File: config.mk
export PLATFORM = ihp-sg13g2
export DESIGN_NAME = alarm_controller_flat
export DESIGN_NICKNAME = d
export VERILOG_FILES = /design/src/rtl/alarm_controller_if.sv /design/src/rtl/alarm_controller.sv /design/src/flat_wrapper.sv
export SDC_FILE = /design/constraint.sdc
export NUM_CORES = 1
export LEC_CHECK = 0
export BUFFER_PORTS_ARGS = -buffer_cell sg13g2_buf_2
export CORE_MARGIN = 18
export CORE_UTILIZATION = 50
export CTS_CLUSTER_DIAMETER = 40
export DETAILED_ROUTE_END_ITERATION = 8
export PLACE_DENSITY = 0.74
export SLEW_MARGIN = 20
export SYNTH_ARGS = -nofsm -noshare
export SYNTH_HDL_FRONTEND = slang
export SYNTH_SLANG_ARGS = --single-unit
File: constraint.sdc
create_clock -name clk -period 2.8 [get_ports clk]
set_input_delay 0 -clock clk [delete_from_list [all_inputs] [get_ports clk]]
set_output_delay 0 -clock clk [all_outputs]
set_load 0.01 [all_outputs]
File: src/rtl/alarm_controller_if.sv
// Signal bundle between the alarm controller and the watch datapath:
// button pulses, mode switches, live watch time and the alarm status outputs.
interface alarm_controller_if;
  logic       i_up;
  logic       i_down;
  logic       i_right;
  logic       i_left;
  logic       i_alarm_en;
  logic       i_alarm_set;
  logic [4:0] i_hour;
  logic [5:0] i_min;
  logic [5:0] i_sec;
  logic [4:0] o_alarm_hour;
  logic [5:0] o_alarm_min;
  logic       o_ringing;
  logic       o_buzzer;
  logic [3:0] LED;

  // Drives buttons, switches and watch time; observes the alarm status.
  modport master (
    output i_up, i_down, i_right, i_left, i_alarm_en, i_alarm_set,
    output i_hour, i_min, i_sec,
    input  o_alarm_hour, o_alarm_min, o_ringing, o_buzzer, LED
  );

  // The alarm controller itself.
  modport slave (
    input  i_up, i_down, i_right, i_left, i_alarm_en, i_alarm_set,
    input  i_hour, i_min, i_sec,
    output o_alarm_hour, o_alarm_min, o_ringing, o_buzzer, LED
  );
endinterface

File: src/rtl/alarm_controller.sv
// Alarm scheduler: stores an editable alarm time, rings on the rising edge of
// a time match, and sequences snooze, dismiss and auto-dismiss.
module alarm_controller #(
  parameter int TICK_DIV   = 100_000_000,
  parameter int BEEP_DIV   = 50_000,
  parameter int RING_SEC   = 60,
  parameter int SNOOZE_SEC = 300,
  parameter int RST_HOUR   = 7,
  parameter int RST_MIN    = 0
) (
  input logic               clk,
  input logic               reset,
  alarm_controller_if.slave bus
);

  typedef enum logic [2:0] {
    IDLE    = 3'd0,
    ARMED   = 3'd1,
    RINGING = 3'd2,
    SNOOZE  = 3'd3,
    EDIT    = 3'd4
  } state_t;

  typedef enum logic {
    FIELD_MIN  = 1'b0,
    FIELD_HOUR = 1'b1
  } field_t;

  localparam int TICK_W  = (TICK_DIV > 1) ? $clog2(TICK_DIV) : 1;
  localparam int BEEP_W  = (BEEP_DIV > 1) ? $clog2(BEEP_DIV) : 1;
  localparam int SEC_MAX = (RING_SEC > SNOOZE_SEC) ? RING_SEC : SNOOZE_SEC;
  localparam int SEC_W   = $clog2(SEC_MAX + 1);

  localparam logic [TICK_W-1:0] TICK_LAST   = TICK_W'(TICK_DIV - 1);
  localparam logic [BEEP_W-1:0] BEEP_LAST   = BEEP_W'(BEEP_DIV - 1);
  localparam logic [SEC_W-1:0]  RING_LAST   = SEC_W'(RING_SEC - 1);
  localparam logic [SEC_W-1:0]  SNOOZE_LAST = SEC_W'(SNOOZE_SEC - 1);

  state_t            state;
  state_t            state_next;
  field_t            field;
  logic [4:0]        alarm_hour;
  logic [5:0]        alarm_min;
  logic              match;
  logic              match_d;
  logic              trigger;
  logic [TICK_W-1:0] tick_cnt;
  logic              tick;
  logic [SEC_W-1:0]  sec_cnt;
  logic              ring_done;
  logic              snooze_done;
  logic              timer_restart;
  logic [BEEP_W-1:0] beep_cnt;
  logic              buzzer;
  logic [3:0]        led;

  // Match detection: ring only on the first cycle of a match window.
  assign match   = (bus.i_hour == alarm_hour) && (bus.i_min == alarm_min) &&
                   (bus.i_sec == 6'd0);
  assign trigger = match & ~match_d;

  always_ff @(posedge clk or negedge reset) begin
    if (!reset) match_d <= 1'b0;
    else        match_d <= match;
  end

  assign tick        = (tick_cnt == TICK_LAST);
  assign ring_done   = (state == RINGING) && tick && (sec_cnt == RING_LAST);
  assign snooze_done = (state == SNOOZE)  && tick && (sec_cnt == SNOOZE_LAST);

  // NOTE: state registers use non-blocking assignments so every flop samples
  // the pre-edge values of the others, independent of block ordering.
  always_ff @(posedge clk or negedge reset) begin
    if (!reset) state <= IDLE;
    else        state <= state_next;
  end

  // NOTE: state_next gets its default first, so no path leaves it unassigned
  // and no latch is inferred.
  always_comb begin
    state_next = state;
    if (bus.i_alarm_set) begin
      state_next = EDIT;
    end else if (state == EDIT) begin
      state_next = bus.i_alarm_en ? ARMED : IDLE;
    end else if (!bus.i_alarm_en && (state != IDLE)) begin
      state_next = IDLE;
    end else begin
      case (state)
        IDLE: begin
          if (bus.i_alarm_en) state_next = ARMED;
        end
        ARMED: begin
          if (trigger) state_next = RINGING;
        end
        RINGING: begin
          if (bus.i_right)     state_next = ARMED;
          else if (bus.i_left) state_next = SNOOZE;
          else if (ring_done)  state_next = ARMED;
        end
        SNOOZE: begin
          if (snooze_done)      state_next = RINGING;
          else if (bus.i_right) state_next = ARMED;
        end
        default: state_next = IDLE;
      endcase
    end
  end

  // Timeouts are measured from state entry, so both counters restart there.
  assign timer_restart = (state_next != state) &&
                         ((state_next == RINGING) || (state_next == SNOOZE));

  always_ff @(posedge clk or negedge reset) begin
    if (!reset) begin
      tick_cnt <= '0;
      sec_cnt  <= '0;
    end else if (timer_restart) begin
      tick_cnt <= '0;
      sec_cnt  <= '0;
    end else if (tick) begin
      tick_cnt <= '0;
      sec_cnt  <= sec_cnt + SEC_W'(1);
    end else begin
      tick_cnt <= tick_cnt + TICK_W'(1);
    end
  end

  // Buzzer is held low unless the controller stays in RINGING across the edge,
  // which also restarts the tone phase on every entry.
  always_ff @(posedge clk or negedge reset) begin
    if (!reset) begin
      beep_cnt <= '0;
      buzzer   <= 1'b0;
    end else if ((state != RINGING) || (state_next != RINGING)) begin
      beep_cnt <= '0;
      buzzer   <= 1'b0;
    end else if (beep_cnt == BEEP_LAST) begin
      beep_cnt <= '0;
      buzzer   <= ~buzzer;
    end else begin
      beep_cnt <= beep_cnt + BEEP_W'(1);
    end
  end

  // Alarm time editing: one action per cycle, up > down > right > left.
  always_ff @(posedge clk or negedge reset) begin
    if (!reset) begin
      alarm_hour <= 5'(RST_HOUR);
      alarm_min  <= 6'(RST_MIN);
      field      <= FIELD_MIN;
    end else if (state == EDIT) begin
      if (bus.i_up) begin
        if (field == FIELD_HOUR)
          alarm_hour <= (alarm_hour >= 5'd23) ? 5'd0 : alarm_hour + 5'd1;
        else
          alarm_min  <= (alarm_min >= 6'd59) ? 6'd0 : alarm_min + 6'd1;
      end else if (bus.i_down) begin
        if (field == FIELD_HOUR)
          alarm_hour <= (alarm_hour == 5'd0) ? 5'd23 : alarm_hour - 5'd1;
        else
          alarm_min  <= (alarm_min == 6'd0) ? 6'd59 : alarm_min - 6'd1;
      end else if (bus.i_right || bus.i_left) begin
        field <= (field == FIELD_HOUR) ? FIELD_MIN : FIELD_HOUR;
      end
    end
  end

  always_comb begin
    led = 4'b0000;
    case (state)
      ARMED:   led = 4'b0001;
      RINGING: led = 4'b0010;
      SNOOZE:  led = 4'b0100;
      EDIT:    led = {3'b100, field == FIELD_HOUR};
      default: led = 4'b0000;
    endcase
  end

  assign bus.o_alarm_hour = alarm_hour;
  assign bus.o_alarm_min  = alarm_min;
  assign bus.o_ringing    = (state == RINGING);
  assign bus.o_buzzer     = buzzer;
  assign bus.LED          = led;

endmodule

File: src/flat_wrapper.sv
// flat-port wrapper written by rule: the top's interface ports become plain ports
module alarm_controller_flat 
#(
  parameter int TICK_DIV   = 100_000_000,
  parameter int BEEP_DIV   = 50_000,
  parameter int RING_SEC   = 60,
  parameter int SNOOZE_SEC = 300,
  parameter int RST_HOUR   = 7,
  parameter int RST_MIN    = 0
)
  (clk, reset, bus_i_up, bus_i_down, bus_i_right, bus_i_left, bus_i_alarm_en, bus_i_alarm_set, bus_i_hour, bus_i_min, bus_i_sec, bus_o_alarm_hour, bus_o_alarm_min, bus_o_ringing, bus_o_buzzer, bus_LED);
  alarm_controller_if bus_i ();
  input logic clk;
  input logic reset;
  input wire logic [$bits(bus_i.i_up)-1:0] bus_i_up;
  input wire logic [$bits(bus_i.i_down)-1:0] bus_i_down;
  input wire logic [$bits(bus_i.i_right)-1:0] bus_i_right;
  input wire logic [$bits(bus_i.i_left)-1:0] bus_i_left;
  input wire logic [$bits(bus_i.i_alarm_en)-1:0] bus_i_alarm_en;
  input wire logic [$bits(bus_i.i_alarm_set)-1:0] bus_i_alarm_set;
  input wire logic [$bits(bus_i.i_hour)-1:0] bus_i_hour;
  input wire logic [$bits(bus_i.i_min)-1:0] bus_i_min;
  input wire logic [$bits(bus_i.i_sec)-1:0] bus_i_sec;
  output wire logic [$bits(bus_i.o_alarm_hour)-1:0] bus_o_alarm_hour;
  output wire logic [$bits(bus_i.o_alarm_min)-1:0] bus_o_alarm_min;
  output wire logic [$bits(bus_i.o_ringing)-1:0] bus_o_ringing;
  output wire logic [$bits(bus_i.o_buzzer)-1:0] bus_o_buzzer;
  output wire logic [$bits(bus_i.LED)-1:0] bus_LED;
  assign bus_i.i_up = bus_i_up;
  assign bus_i.i_down = bus_i_down;
  assign bus_i.i_right = bus_i_right;
  assign bus_i.i_left = bus_i_left;
  assign bus_i.i_alarm_en = bus_i_alarm_en;
  assign bus_i.i_alarm_set = bus_i_alarm_set;
  assign bus_i.i_hour = bus_i_hour;
  assign bus_i.i_min = bus_i_min;
  assign bus_i.i_sec = bus_i_sec;
  assign bus_o_alarm_hour = bus_i.o_alarm_hour;
  assign bus_o_alarm_min = bus_i.o_alarm_min;
  assign bus_o_ringing = bus_i.o_ringing;
  assign bus_o_buzzer = bus_i.o_buzzer;
  assign bus_LED = bus_i.LED;
  alarm_controller #(.TICK_DIV(TICK_DIV), .BEEP_DIV(BEEP_DIV), .RING_SEC(RING_SEC), .SNOOZE_SEC(SNOOZE_SEC), .RST_HOUR(RST_HOUR), .RST_MIN(RST_MIN)) u_core (.clk(clk), .reset(reset), .bus(bus_i));
endmodule
-- Word-level counts from Yosys, hierarchy flattened
Index checks and enable logic that the tools add are counted.
- latch bits: 0
- register bits: 69
- output and inout bits: 17
- memories kept: 0
- bits in writable memories: 0
- ROM bits: 0
- word-level logic and storage cells: 96
- bitwise operators: 6
- shifts and indexed selects: 0
- multiply operators: 0
- add/subtract/negate cells: 7
- div/mod/pow operators: 0
- equal/unequal tests: 15
- mux-type cells: 34
- $lt $le $gt $ge: 2
- reduce and logical (&&, ||, !) cells: 23
- operator list (operator ; count):
    27-bit 2-to-1 mux ; 2
    6-bit 2-to-1 mux ; 6
    16-bit 2-to-1 mux ; 2
    3-bit 2-to-1 mux ; 10
    5-bit 2-to-1 mux ; 6
    27-bit by 1-bit adder with 27-bit output (second input constant) ; 1
    27-bit == test (second input constant) ; 1
    9-bit 2-to-1 mux ; 2
    16-bit by 1-bit adder with 16-bit output (second input constant) ; 1
    16-bit == test (second input constant) ; 1
    4-bit case mux with 4 select lines ; 1
    3-bit by 2-bit == test with 1-bit output (second input constant) ; 4
    6-bit logical NOT ; 2
    3-bit case mux with 4 select lines ; 1
    9-bit by 1-bit adder with 9-bit output (second input constant) ; 1
    9-bit by 6-bit == test with 1-bit output (second input constant) ; 1
    9-bit == test (second input constant) ; 1
    1-bit logical AND ; 8
    6-bit by 1-bit adder with 6-bit output (second input constant) ; 1
    6-bit == test ; 1
    6-bit greater-or-equal comparator (second input constant) ; 1
    3-bit by 2-bit != test with 1-bit output (second input constant) ; 2
    3-bit AND reduction ; 2
    2-bit nonzero test ; 3
    other kinds (17) ; 26

-- Longest topological paths before layout
Gate-level depths: netlist (run 1).
- depth after elaboration: 14
- depth in mapped cells: 10
- gate-level depth less buffers: 6

-- Worst setup path after synthesis (run 1)
Ideal clock, no wire load.
- path type: reg-to-reg
- start: register u_core.alarm_min[0] (netlist: u_core.bus.o_alarm_min[0])
- end: register u_core.tick_cnt[14]
- stages on the path, launching flop included: 9
- arrival: 1.343 ns
- slack: 1.331 ns
- required time: 2.674 ns
- clock period less this slack: 1.469 ns
- library setup time: 0.126 ns
- path through: dfrbpq_1 > buf_1 > xor2_1 > nor4_1 > and4_1 > a22oi_1 > a221oi_1 > buf_8 > nor3_1
- cells in the longest elaborated chain, start to end: 13
- elaborated cells between the ends (all ways): 15
- those cells by class: eq/ne: 4; mux: 6; bitwise: 1; reduce/logical: 4
- RTL lines (element ; RTL line ; text):
    start: declaration ; alarm_controller.sv:43 ; logic [5:0] alarm_min;
    start signal: assignment ; alarm_controller.sv:150 ; alarm_min <= 6'(RST_MIN);
    start signal: assignment ; alarm_controller.sv:157 ; alarm_min <= (alarm_min >= 6'd59) ? 6'd0 : alarm_min + 6'd1;
    start signal: assignment ; alarm_controller.sv:162 ; alarm_min <= (alarm_min == 6'd0) ? 6'd59 : alarm_min - 6'd1;
    6-bit == test * ; alarm_controller.sv:58 ; assign match = (bus.i_hour == alarm_hour) && (bus.i_min == alarm_min) &&
    1-bit logical AND * (2 in a row) ; alarm_controller.sv:58 ;
    1-bit AND * ; alarm_controller.sv:60 ; assign trigger = match & ~match_d;
    3-bit 2-to-1 mux * ; alarm_controller.sv:94 ; if (trigger) state_next = RINGING;
    3-bit case mux with 4 select lines * ; alarm_controller.sv:89 ; case (state)
    3-bit 2-to-1 mux * ; alarm_controller.sv:86 ; end else if (!bus.i_alarm_en && (state != IDLE)) begin
    3-bit 2-to-1 mux * ; alarm_controller.sv:84 ; end else if (state == EDIT) begin
    3-bit 2-to-1 mux * ; alarm_controller.sv:82 ; if (bus.i_alarm_set) begin
    3-bit by 2-bit == test with 1-bit output ; alarm_controller.sv:112 ; ((state_next == RINGING) || (state_next == SNOOZE));
    1-bit logical OR ; alarm_controller.sv:112 ;
    1-bit logical AND * ; alarm_controller.sv:111 ; assign timer_restart = (state_next != state) &&
    27-bit 2-to-1 mux * ; alarm_controller.sv:118 ; end else if (timer_restart) begin
    end signal: assignment ; alarm_controller.sv:125 ; tick_cnt <= tick_cnt + TICK_W'(1);
    end: declaration ; alarm_controller.sv:47 ; logic [TICK_W-1:0] tick_cnt;
Mark *: on every way between the ends. The rest lies on a longest branch, timed or not.
A chain may end at the register's enable or synchronous reset.

-- Worst setup path in the final report (run 1)
- start: register u_core.tick_cnt[13]
- end: register u_core.tick_cnt[9]
- cells in the longest elaborated chain, start to end: 14
- elaborated cells between the ends (all ways): 20
- those cells by class: eq/ne: 4; mux: 10; reduce/logical: 6
- RTL lines (element ; RTL line ; text):
    27-bit == test * ; alarm_controller.sv:67 ; assign tick = (tick_cnt == TICK_LAST);
    1-bit logical AND (2 in a row) ; alarm_controller.sv:68 ; assign ring_done = (state == RINGING) && tick && (sec_cnt == RING_LAST);
    3-bit 2-to-1 mux ; alarm_controller.sv:99 ; else if (ring_done) state_next = ARMED;
    3-bit 2-to-1 mux ; alarm_controller.sv:98 ; else if (bus.i_left) state_next = SNOOZE;
    3-bit 2-to-1 mux ; alarm_controller.sv:97 ; if (bus.i_right) state_next = ARMED;
    3-bit case mux with 4 select lines ; alarm_controller.sv:89 ;
    3-bit 2-to-1 mux ; alarm_controller.sv:86 ;
    3-bit 2-to-1 mux ; alarm_controller.sv:84 ;
    3-bit 2-to-1 mux ; alarm_controller.sv:82 ;
    3-bit by 2-bit == test with 1-bit output ; alarm_controller.sv:112 ;
    1-bit logical OR ; alarm_controller.sv:112 ;
    1-bit logical AND ; alarm_controller.sv:111 ;
    27-bit 2-to-1 mux * ; alarm_controller.sv:118 ;
Marked as above.

==> results.json, run 1 <==
{
  "status": "finished with violations",
  "violations": "max-fanout violations",
  "hold_slack_ns": 0.0610,
  "layout.cells.non_filler": 538,
  "max_freq_mhz": 476,
  "vias": 3500,
  "yosysWarnings": 1,
  "power_frac_clock_pct": 24.0,
  "grt_overflow": 0,
  "hold_violations": 0,
  "pin_count": 42,
  "drv_fanout": 1,
  "ys_seq_area_share_pct": 44.5,
  "syn_area_per_cell_um2": 16.0,
  "num_tap_cells": 0,
  "pwr-share-seq_pct": 58.5,
  "crit_type": "reg -> reg",
  "required_ns": 3.01,
  "fin_ws_ns": 0.700,
  "root_buffer": "buf_4",
  "final_common_cell": "dfrbpq_1",
  "worst_pin_slew_ns": 0.578,
  "hp-class": "in -> reg",
  "first_iter_violations": 197,
  "drc_errors": 0,
  "synth_area_um2": 7600,
  "htreeDepth": 4,
  "numPortBuffers": 41,
  "drive_gt1_share_pct": 11.5,
  "fin_crit_sh_pct": 75.0,
  "power_frac_comb_pct": 17.6,
  "layout.nets": 554,
  "cp-start-kind": "flip-flop",
  "cts_setup_buffers": 0,
  "cts_tree": "done",
  "wl_per_cell_um": 24.7,
  "switching_share_pct": 24.5,
  "synth_comb_area_leader": "simple AND/OR/NAND/NOR gates",
  "utilization_pct": 56.0,
  "die_y_um": 159,
  "antenna_found_initial": 0,
  "power_leakage_uw": 0.454,
  "critPathMaxFanout": 8,
  "synth_compound_area_share_pct": 10.4,
  "synthMuxAreaShare_pct": 1.24,
  "p_switching_uw": 741,
  "tns_ns": 0,
  "track_usage_pct": 7.34,
  "cts.sinks": 69,
  "intPower_uw": 2280,
  "dieArea_um2": 25400,
  "drv_slew": 0,
  "core_um2": 14900,
  "antenna_left": 0,
  "slew_headroom_pct": 76.9,
  "gp_congestion": 0.516,
  "area_growth_pct": 9.45,
  "fp.dieW_um": 159,
  "grt_max_degree": 17,
  "fin_skew_ns": 0.00751,
  "syn_nets": 501,
  "synthSimpleGateAreaFrac_pct": 25.5,
  "synth_xor_area_share_pct": 11.6,
  "grt_pass1_vias": 3588,
  "ir_drop_mv": 5.43,
  "grt_pass1_wl_um": 22000,
  "period_needed_ns": 2.10,
  "synthCells": 476,
  "final_cell_mix": "dfrbpq_1 (69), buf_2 (41), a21oi_1 (39)",
  "p_per_area_nw_per_um2": 364,
  "drt_wl_total_um": 13300,
  "dp_hpwl_um": 10300,
  "max_cap_viol_count": 0,
  "rsz0062_at_grt": "false",
  "cts.clk_slew.worst_paths_ns": 0.04,
  "cts_buffers": 17,
  "synth.distinct_cells": 32,
  "insertion_delay_ns": 0.34,
  "dp_cells": 503,
  "routed_via_density": 6.51,
  "ys_ff_latch": 69,
  "clockBufferDepth": 2,
  "start_util_pct": 51.1,
  "drtPass1Iterations": 4,
  "antenna_cells": 0,
  "post-place-ws_ns": 0.758,
  "rows": 32,
  "cp-end-kind": "flip-flop",
  "setup_viol_count_final": 0,
  "cp.arrival_ns": 2.31
}
## layer usage
layer / global-route usage [%] / vias to the layer above / routed length, um
Metal1: - / 1833 / -
Metal2: 19.0 / 1593 / 7210
Metal3: 11.2 / 74 / 5730
Metal4: 0.0713 / 0 / 370
Metal5: 0 / - / 0
## final cells by class
type,count,area [um^2]
Clock buffer,17,392
Sequential cell,69,3380
Timing Repair Buffer,75,682
Multi-Input combinational cell,349,3710
Fill cell,806,6540
Clock inverter,11,59.9
Inverter,17,92.5
## synthesized netlist by cell type
| cell type | n | area [um^2] |
|---|---|---|
| nand2_1 | 29 | 210 |
| mux4_1 | 2 | 76.2 |
| buf_8 | 5 | 118 |
| nand4_1 | 20 | 218 |
| o21ai_1 | 21 | 191 |
| nand3b_1 | 1 | 12.7 |
| and4_1 | 7 | 102 |
| buf_2 | 8 | 72.6 |
| nor2b_1 | 6 | 54.4 |
| inv_1 | 17 | 92.5 |
| or3_1 | 4 | 50.8 |
| a221oi_1 | 6 | 87.1 |
| xor2_1 | 35 | 508 |
| nand2b_1 | 9 | 81.6 |
| or4_2 | 1 | 16.3 |
| buf_4 | 3 | 43.5 |
| nand3_1 | 22 | 200 |
| and2_1 | 13 | 118 |
| nor2_1 | 30 | 218 |
| buf_1 | 25 | 181 |
| nor4_2 | 3 | 65.3 |
| and3_1 | 4 | 50.8 |
| a22oi_1 | 8 | 86.8 |
| nor3_1 | 31 | 281 |
| or2_1 | 8 | 72.6 |
| a21o_1 | 6 | 76.2 |
| xnor2_1 | 26 | 377 |
| nor4_1 | 16 | 174 |
| mux2_1 | 1 | 18.1 |
| dfrbpq_1 | 69 | 3380 |
| or4_1 | 1 | 14.5 |
| a21oi_1 | 39 | 354 |
## per-stage QoR
step	instance area (um^2)	power, uW
after CTS	8320	3040
final	8320	3030
after detailed placement	7750	2300
after global routing	8320	3170
after floorplan	7600	2140
after global placement	7750	2270
## cells by family (layout without fill, tap and decap cells)
logic type      Yosys count  after routing
simple gates            205            205
mux                       3              3
buf+inv                  58            120
flops                    69             69
xor+xnor                 61             61
compound gates           80             80
## critical path, cell delays in order, from the launching register on
cell and delay [ns]:
dfrbpq_1 0.21, nand4_1 0.33, or4_1 0.34, nor4_2 0.19, a22oi_1 0.17, a21oi_1 0.23
buf_1 0.21, buf_1 0.20, a22oi_1 0.10
## flip-flops by register name (all words and copies together), names as in the netlist
register	count
u_core.tick_cnt	27
u_core.beep_cnt	16
u_core.sec_cnt	9
u_core.bus.o_alarm_min	6
u_core.bus.o_alarm_hour	5
u_core.state	3
u_core.bus.o_buzzer	1
u_core.field	1
u_core.match_d	1
## final timing paths
kind	start	endpoint	slack [ns]	cells after the start
min in group asynchronous	reset	u_core.bus.o_alarm_min[3]$_DFFE_PN0P_	0.23	2
max in group asynchronous	reset	u_core.tick_cnt[24]$_DFF_PN0_	1.79	5
worst min register to register	u_core.beep_cnt[0]$_DFF_PN0_	u_core.beep_cnt[0]$_DFF_PN0_	0.33	1
worst max register to register	u_core.tick_cnt[13]$_DFF_PN0_	u_core.tick_cnt[9]$_DFF_PN0_	0.70	8
worst min-delay path	bus_i_up	u_core.bus.o_alarm_min[5]$_DFFE_PN0P_	0.06	3
worst max-delay path	u_core.tick_cnt[13]$_DFF_PN0_	u_core.tick_cnt[9]$_DFF_PN0_	0.70	8
## power groups by stage
stage | clock [uW] | sequential (uW) | combinational [uW]
after global routing | 787 | 1800 | 590
final | 726 | 1770 | 531
after floorplan | 0 | 1690 | 455
after global placement | 0 | 1770 | 505
after detailed placement | 0 | 1780 | 522
after CTS | 741 | 1770 | 531
## what timing repair did
item / in CTS / in global routing
setup endpoints to repair: 0 / 0
hold buffers: 7 / 0
gates resized for setup: 0 / 0
endpoints found under the hold margin: 6 / 0
No activity file was read; power rests on OpenSTA's default activity.
==> inputs of run 2 (changes only) <==
- ABC_AREA: unset -> 1
- PLACE_DENSITY: 0.74 -> 0.75
- clock period: 2.8 -> 2 ns (I/O delays scaled with it)
==> run 2 against run 1 <==
  * Fmax up 16%
  * Design area is 3.3% lower
  * Global-route usage is essentially flat
  * Cell count increased by 11%
  * The run still ends with max-fanout violations unresolved
  * Via count decreased by 1.5%
  * Die area down 7.1%
  * Combinational power up 39%
  * Worst hold slack worse by 0.031 ns
==> results.json, run 2 <==
{
  "status": "finished with violations",
  "violations": "max-fanout violations",
  "drive_gt1_share_pct": 13.4,
  "yosysWarnings": 1,
  "insertion_delay_ns": 0.34,
  "min_from": "bus_i_alarm_en",
  "routed_via_density": 5.77,
  "final_cell_mix": "nor2_1 (97), inv_1 (91), dfrbpq_1 (69)",
  "ys_seq_area_share_pct": 48.9,
  "power_leakage_uw": 0.373,
  "yosysTopAreaCell": "dfrbpq_1",
  "drtPass1Iterations": 4,
  "r2r_slack_ns": 0.20,
  "num_tap_cells": 0,
  "yosys-top-cells-area": "dfrbpq_1 (49%), nor2_1 (10%), nor3_1 (7.4%)",
  "synth_flop_cell": "dfrbpq_1",
  "drv_fanout": 1,
  "synthCells": 502,
  "cts_buffers": 17,
  "cts.sinks": 69,
  "cp_num_cells": 14,
  "numPortBuffers": 41,
  "antenna_cells": 0,
  "setup_viol_count_final": 0,
  "synth_area_um2": 6910,
  "period_needed_ns": 1.80,
  "post-place-ws_ns": 0.0452,
  "start_util_pct": 52.0,
  "first_iter_violations": 219,
  "syn_nets": 527,
  "antenna_found_initial": 0,
  "worst_pin_slew_ns": 0.440,
  "max_freq_mhz": 555,
  "slew_headroom_pct": 82.4,
  "core_um2": 13300,
  "drt_wl_total_um": 12000,
  "dpl_cell_area_um2": 7380,
  "gp_congestion": 0.462,
  "wl_per_cell_um": 20.1,
  "r2r-end": "u_core.tick_cnt[21]$_DFF_PN0_",
  "area_growth_pct": 16.5,
  "ys_ff_latch": 69,
  "critPathBufInv": 2,
  "dieArea_um2": 23600,
  "path_cells": "nand2_1, inv_1, nand3_1, nor4_2, and2_1, nand2_1, nand3_1, nand2_1, nand2_1, nand3_1, nand2_2, nand2_1, buf_1, nor3_1",
  "required_ns": 2.19,
  "hp-class": "in -> reg",
  "cts.clk_slew.worst_paths_ns": 0.03,
  "min_path_cells": 6,
  "grt_overflow": 0,
  "fp.dieW_um": 154,
  "fin_crit_sh_pct": 90.2,
  "cp.arrival_ns": 2.00,
  "hold_slack_ns": 0.0297,
  "grt_max_degree": 17,
  "layout.nets": 614,
  "r2r_start": "u_core.tick_cnt[20]$_DFF_PN0_",
  "fin_skew_ns": 0.00385,
  "cp-end-kind": "flip-flop",
  "final_common_cell": "nor2_1",
  "slowest_delay_ns": 0.20,
  "grt_pass1_wl_um": 20100,
  "largest_register_ffs": 27,
  "cp_common_cell": "nand2_1",
  "cts_tree": "done",
  "die_y_um": 154,
  "htreeDepth": 4,
  "largestRegisters": "u_core.tick_cnt x27, u_core.beep_cnt x16, u_core.sec_cnt x9",
  "syn_area_per_cell_um2": 13.8,
  "top_register": "u_core.tick_cnt",
  "rr_worst_depth": 14,
  "fin_ws_ns": 0.197,
  "antenna_left": 0,
  "cp_slowest_cell": "nor4_2",
  "synth.most_common_cell": "nor2_1",
  "synth_top_area_share_pct": 48.9,
  "ir_drop_mv": 4.08,
  "track_usage_pct": 7.29,
  "max_cap_viol_count": 0,
  "cp-start-kind": "flip-flop",
  "pin_count": 42,
  "hold_violations": 0,
  "vias": 3448,
  "p_per_area_nw_per_um2": 506,
  "clockBufferDepth": 2,
  "synth.distinct_cells": 27,
  "crit_type": "reg -> reg",
  "tns_ns": 0,
  "drc_errors": 0,
  "root_buffer": "buf_4",
  "grt_pass1_vias": 3480,
  "netlist_top_cells_count": "nor2_1 (98), inv_1 (81), dfrbpq_1 (69), nor3_1 (56), nand2_1 (55)",
  "critPathMaxFanout": 8,
  "design_area_um2": 8050,
  "dp_hpwl_um": 9260,
  "hold_end": "u_core.state[0]$_DFF_PN0_",
  "drv_slew": 0,
  "finalPower_uw": 4070,
  "crit_family": "simple AND/OR/NAND/NOR gates",
  "rows": 30
}
## run 2: worst max-delay path by stage
| stage | slack [ns] | endpoint | start |
|---|---|---|---|
| after global placement | 0.19 | u_core.tick_cnt[21]$_DFF_PN0_ | u_core.tick_cnt[20]$_DFF_PN0_ |
| final | 0.20 | u_core.tick_cnt[21]$_DFF_PN0_ | u_core.tick_cnt[20]$_DFF_PN0_ |
| after CTS | 0.04 | u_core.sec_cnt[0]$_DFFE_PN0P_ | u_core.tick_cnt[0]$_DFF_PN0_ |
| after floorplan | 0.29 | u_core.tick_cnt[23]$_DFF_PN0_ | u_core.tick_cnt[0]$_DFF_PN0_ |
| after detailed placement | 0.05 | u_core.sec_cnt[0]$_DFFE_PN0P_ | u_core.tick_cnt[0]$_DFF_PN0_ |
| after global routing | -0.02 | u_core.tick_cnt[21]$_DFF_PN0_ | u_core.bus.o_alarm_hour[2]$_DFFE_PN1P_ |
## run 2: stage by stage
step,cells,util [%]
5_1_grt,598,60.6
4_1_cts,594,60.1
3_3_place_gp,557,55.6
6_report,598,60.6
3_5_place_dp,557,55.6
2_1_floorplan,502,-
## run 2: area by class of cell
cell class	count	area, um^2
fillers	695	5230
multi-input cells	341	3030
repair buffers	78	731
clock buffers	17	392
inverters	82	454
flip-flops and latches	69	3380
clock inverters	11	59.9
## run 2: cell families after synthesis
logic type	count (synthesis)	share of synthesized area [%]
compound gates	39	5.33
xor+xnor	11	2.31
simple gates	291	35.8
flops	69	48.9
buf+inv	92	7.64
## run 2: where the power goes
part / total [uW] / internal, uW / switching, uW
combinational: 739 / 313 / 426
clock: 1010 / 619 / 395
sequential: 2320 / 2160 / 153
## run 2: layer usage
layer   up-vias  routed length, um  GRT usage [%]
Metal1     1859                  -              -
Metal2     1508               6310           18.3
Metal3       79               5200           11.4
Metal4        2                478          0.253
Metal5        -                 13              0
## run 2: worst reg2reg max path: stages (launching register included)
cell,delay (ns)
dfrbpq_1,0.19
nand2_1,0.08
inv_1,0.07
nand3_1,0.14
nor4_2,0.20
and2_1,0.13
nand2_1,0.07
nand3_1,0.09
nand2_1,0.08
nand2_1,0.05
nand3_1,0.12
nand2_2,0.08
nand2_1,0.08
buf_1,0.16
nor3_1,0.14
## run 2: repair_timing
item                                    CTS  global route
hold buffers                              9             0
hold endpoints to repair                 10             0
setup buffers                             0             4
resized for setup                         0             7
endpoints found under the setup margin    0            40
==> inputs of run 3 (changes only) <==
- CORE_ASPECT_RATIO: unset -> 0.6
==> run 3 against run 2 <==
  * The flow still finishes with violations (max-fanout violations)
  * Design area is 4.7% higher
  * Cell count stayed put
  * Combinational power is 4.6% higher
  * Clock skew is 0.014 ns higher
  * Global-route usage is 0.35 points higher
  * Sequential power hardly changed
  * Critical path depth stayed put
  * First-iteration DRC count is 5.9% lower
  * Utilization is 3.5 points higher
  * Wire length is 7.5% higher
  * Clock power is 67% higher
  * Via count is 3.9% higher
==> results.json, run 3 (synthesis results as in run 2) <==
{
  "min_path_cells": 3,
  "drv_fanout": 1,
  "critPathMaxFanout": 4,
  "fin_skew_ns": 0.0183,
  "num_tap_cells": 0,
  "r2r_slack_ns": 0.10,
  "grt_pass1_vias": 3621,
  "slew_headroom_pct": 82.2,
  "period_needed_ns": 1.90,
  "first_iter_violations": 206,
  "pin_count": 42,
  "drc_errors": 0,
  "dp_cells": 557,
  "antenna_cells": 0,
  "grt_max_degree": 17,
  "htreeDepth": 4,
  "fin_crit_sh_pct": 94.8,
  "wl_per_cell_um": 21.6,
  "area_growth_pct": 22.0,
  "max_cap_viol_count": 0,
  "core_um2": 13100,
  "hold_violations": 0,
  "die_y_um": 127,
  "cp-end-kind": "flip-flop",
  "antenna_found_initial": 0,
  "fp.dieW_um": 188,
  "cts_buffers": 17,
  "cts.clk_slew.worst_paths_ns": 0.03,
  "rr_worst_depth": 14,
  "worst_pin_slew_ns": 0.447,
  "cp.arrival_ns": 2.04,
  "cts.sinks": 69,
  "p_per_area_nw_per_um2": 568,
  "drive_gt1_share_pct": 15.4,
  "final_common_cell": "nor2_1",
  "clockBufferDepth": 2,
  "crit_type": "reg -> reg",
  "cp-start-kind": "flip-flop",
  "layout.nets": 614,
  "final_cell_mix": "nor2_1 (96), inv_1 (91), dfrbpq_1 (69)",
  "utilization_pct": 64.1,
  "hp-class": "in -> reg",
  "root_buffer": "buf_8",
  "max_freq_mhz": 527,
  "status": "finished with violations",
  "insertion_delay_ns": 0.30,
  "gp_congestion": 0.480,
  "setup_viol_count_final": 0,
  "vias": 3581,
  "largest_register_ffs": 27,
  "violations": "max-fanout violations",
  "finalPower_uw": 4790,
  "top_register": "u_core.tick_cnt",
  "largestRegisters": "u_core.tick_cnt x27, u_core.beep_cnt x16, u_core.sec_cnt x9",
  "dp_hpwl_um": 10000,
  "drt_wl_total_um": 12900,
  "hold_slack_ns": 0.0170,
  "grt_pass1_wl_um": 21300,
  "rows": 23,
  "antenna_left": 0,
  "power_leakage_uw": 0.353,
  "cts_tree": "done",
  "routed_via_density": 5.99,
  "numPortBuffers": 41,
  "dieArea_um2": 23900,
  "layout.cells.non_filler": 598,
  "drtPass1Iterations": 4,
  "grt_overflow": 0,
  "track_usage_pct": 7.64,
  "ir_drop_mv": 6.87,
  "drv_slew": 0,
  "required_ns": 2.15,
  "start_util_pct": 52.5
}
[run 3: cell count changes in the layout (fill, tap and decap cells not counted), moves of 2 or more]
cell           previous run  this run
buf_1                    26        22
buf_16                    0        16
buf_2                    42        46
buf_4                     2         4
buf_8                    16         1
dlygate4sd3_1             9         6
nand2_1                  54        51
nand2_2                   4         7
[run 3: worst paths after layout]
| check | startpoint | to |
|---|---|---|
| worst max register to register | u_core.tick_cnt[0]$_DFF_PN0_ | u_core.tick_cnt[22]$_DFF_PN0_ |
| min in group asynchronous | reset | u_core.tick_cnt[15]$_DFF_PN0_ |
| worst min-delay path | bus_i_up | u_core.field$_DFFE_PN0P_ |
| worst min register to register | u_core.beep_cnt[0]$_DFF_PN0_ | u_core.beep_cnt[0]$_DFF_PN0_ |
| max in group asynchronous | reset | u_core.sec_cnt[4]$_DFFE_PN0P_ |
| worst max-delay path | u_core.tick_cnt[0]$_DFF_PN0_ | u_core.tick_cnt[22]$_DFF_PN0_ |
[run 3: per-stage QoR]
step / worst slack [ns] / cell area, um^2 / TNS, ns
after floorplan: 0.287 / 6910 / 0
after global placement: 0.175 / 7380 / 0
after detailed placement: 0.0449 / 7380 / 0
after CTS: 0.0238 / 8300 / 0
after global routing: -0.0425 / 8430 / -0.293
final: 0.104 / 8430 / 0
[run 3: report_power, final]
group / internal (uW) / switching [uW]
clock network: 1210 / 481
logic: 314 / 458
registers: 2170 / 156
[run 3: layer usage]
metal	GRT usage, %	vias to the layer above	wire (um)	share of wire, %
Metal3	13.6	109	6140	48
Metal2	17.4	1611	6410	50
Metal4	0.0584	2	352	2.7
Metal5	0	-	6	0.047
Metal1	-	1859	-	-
[run 3: what timing repair did]
action,CTS,global route
gates resized for setup,1,17
pin swaps,0,4
setup endpoints to repair,2,45
endpoints found under the hold margin,8,0
setup buffers,0,7
hold buffers,6,0
[run 3: area by class of cell]
class / count / area, um^2
clock buffers: 17 / 749
clock inverters: 11 / 59.9
fillers: 657 / 4720
inverters: 82 / 454
multi-input cells: 341 / 3050
flip-flops and latches: 69 / 3380
repair buffers: 78 / 733
[run 3: critical path: stages, from the launching register on]
cell and delay, ns:
dfrbpq_1 0.21, nand2_2 0.08, nor3_2 0.16, nand4_1 0.13, buf_2 0.12, nor3_2 0.09, nand4_1 0.20, nor3_2 0.13
nand4_1 0.13, buf_4 0.12, nor2_2 0.10, nand2_2 0.10, inv_4 0.04, nor2_1 0.04, nor3_1 0.10
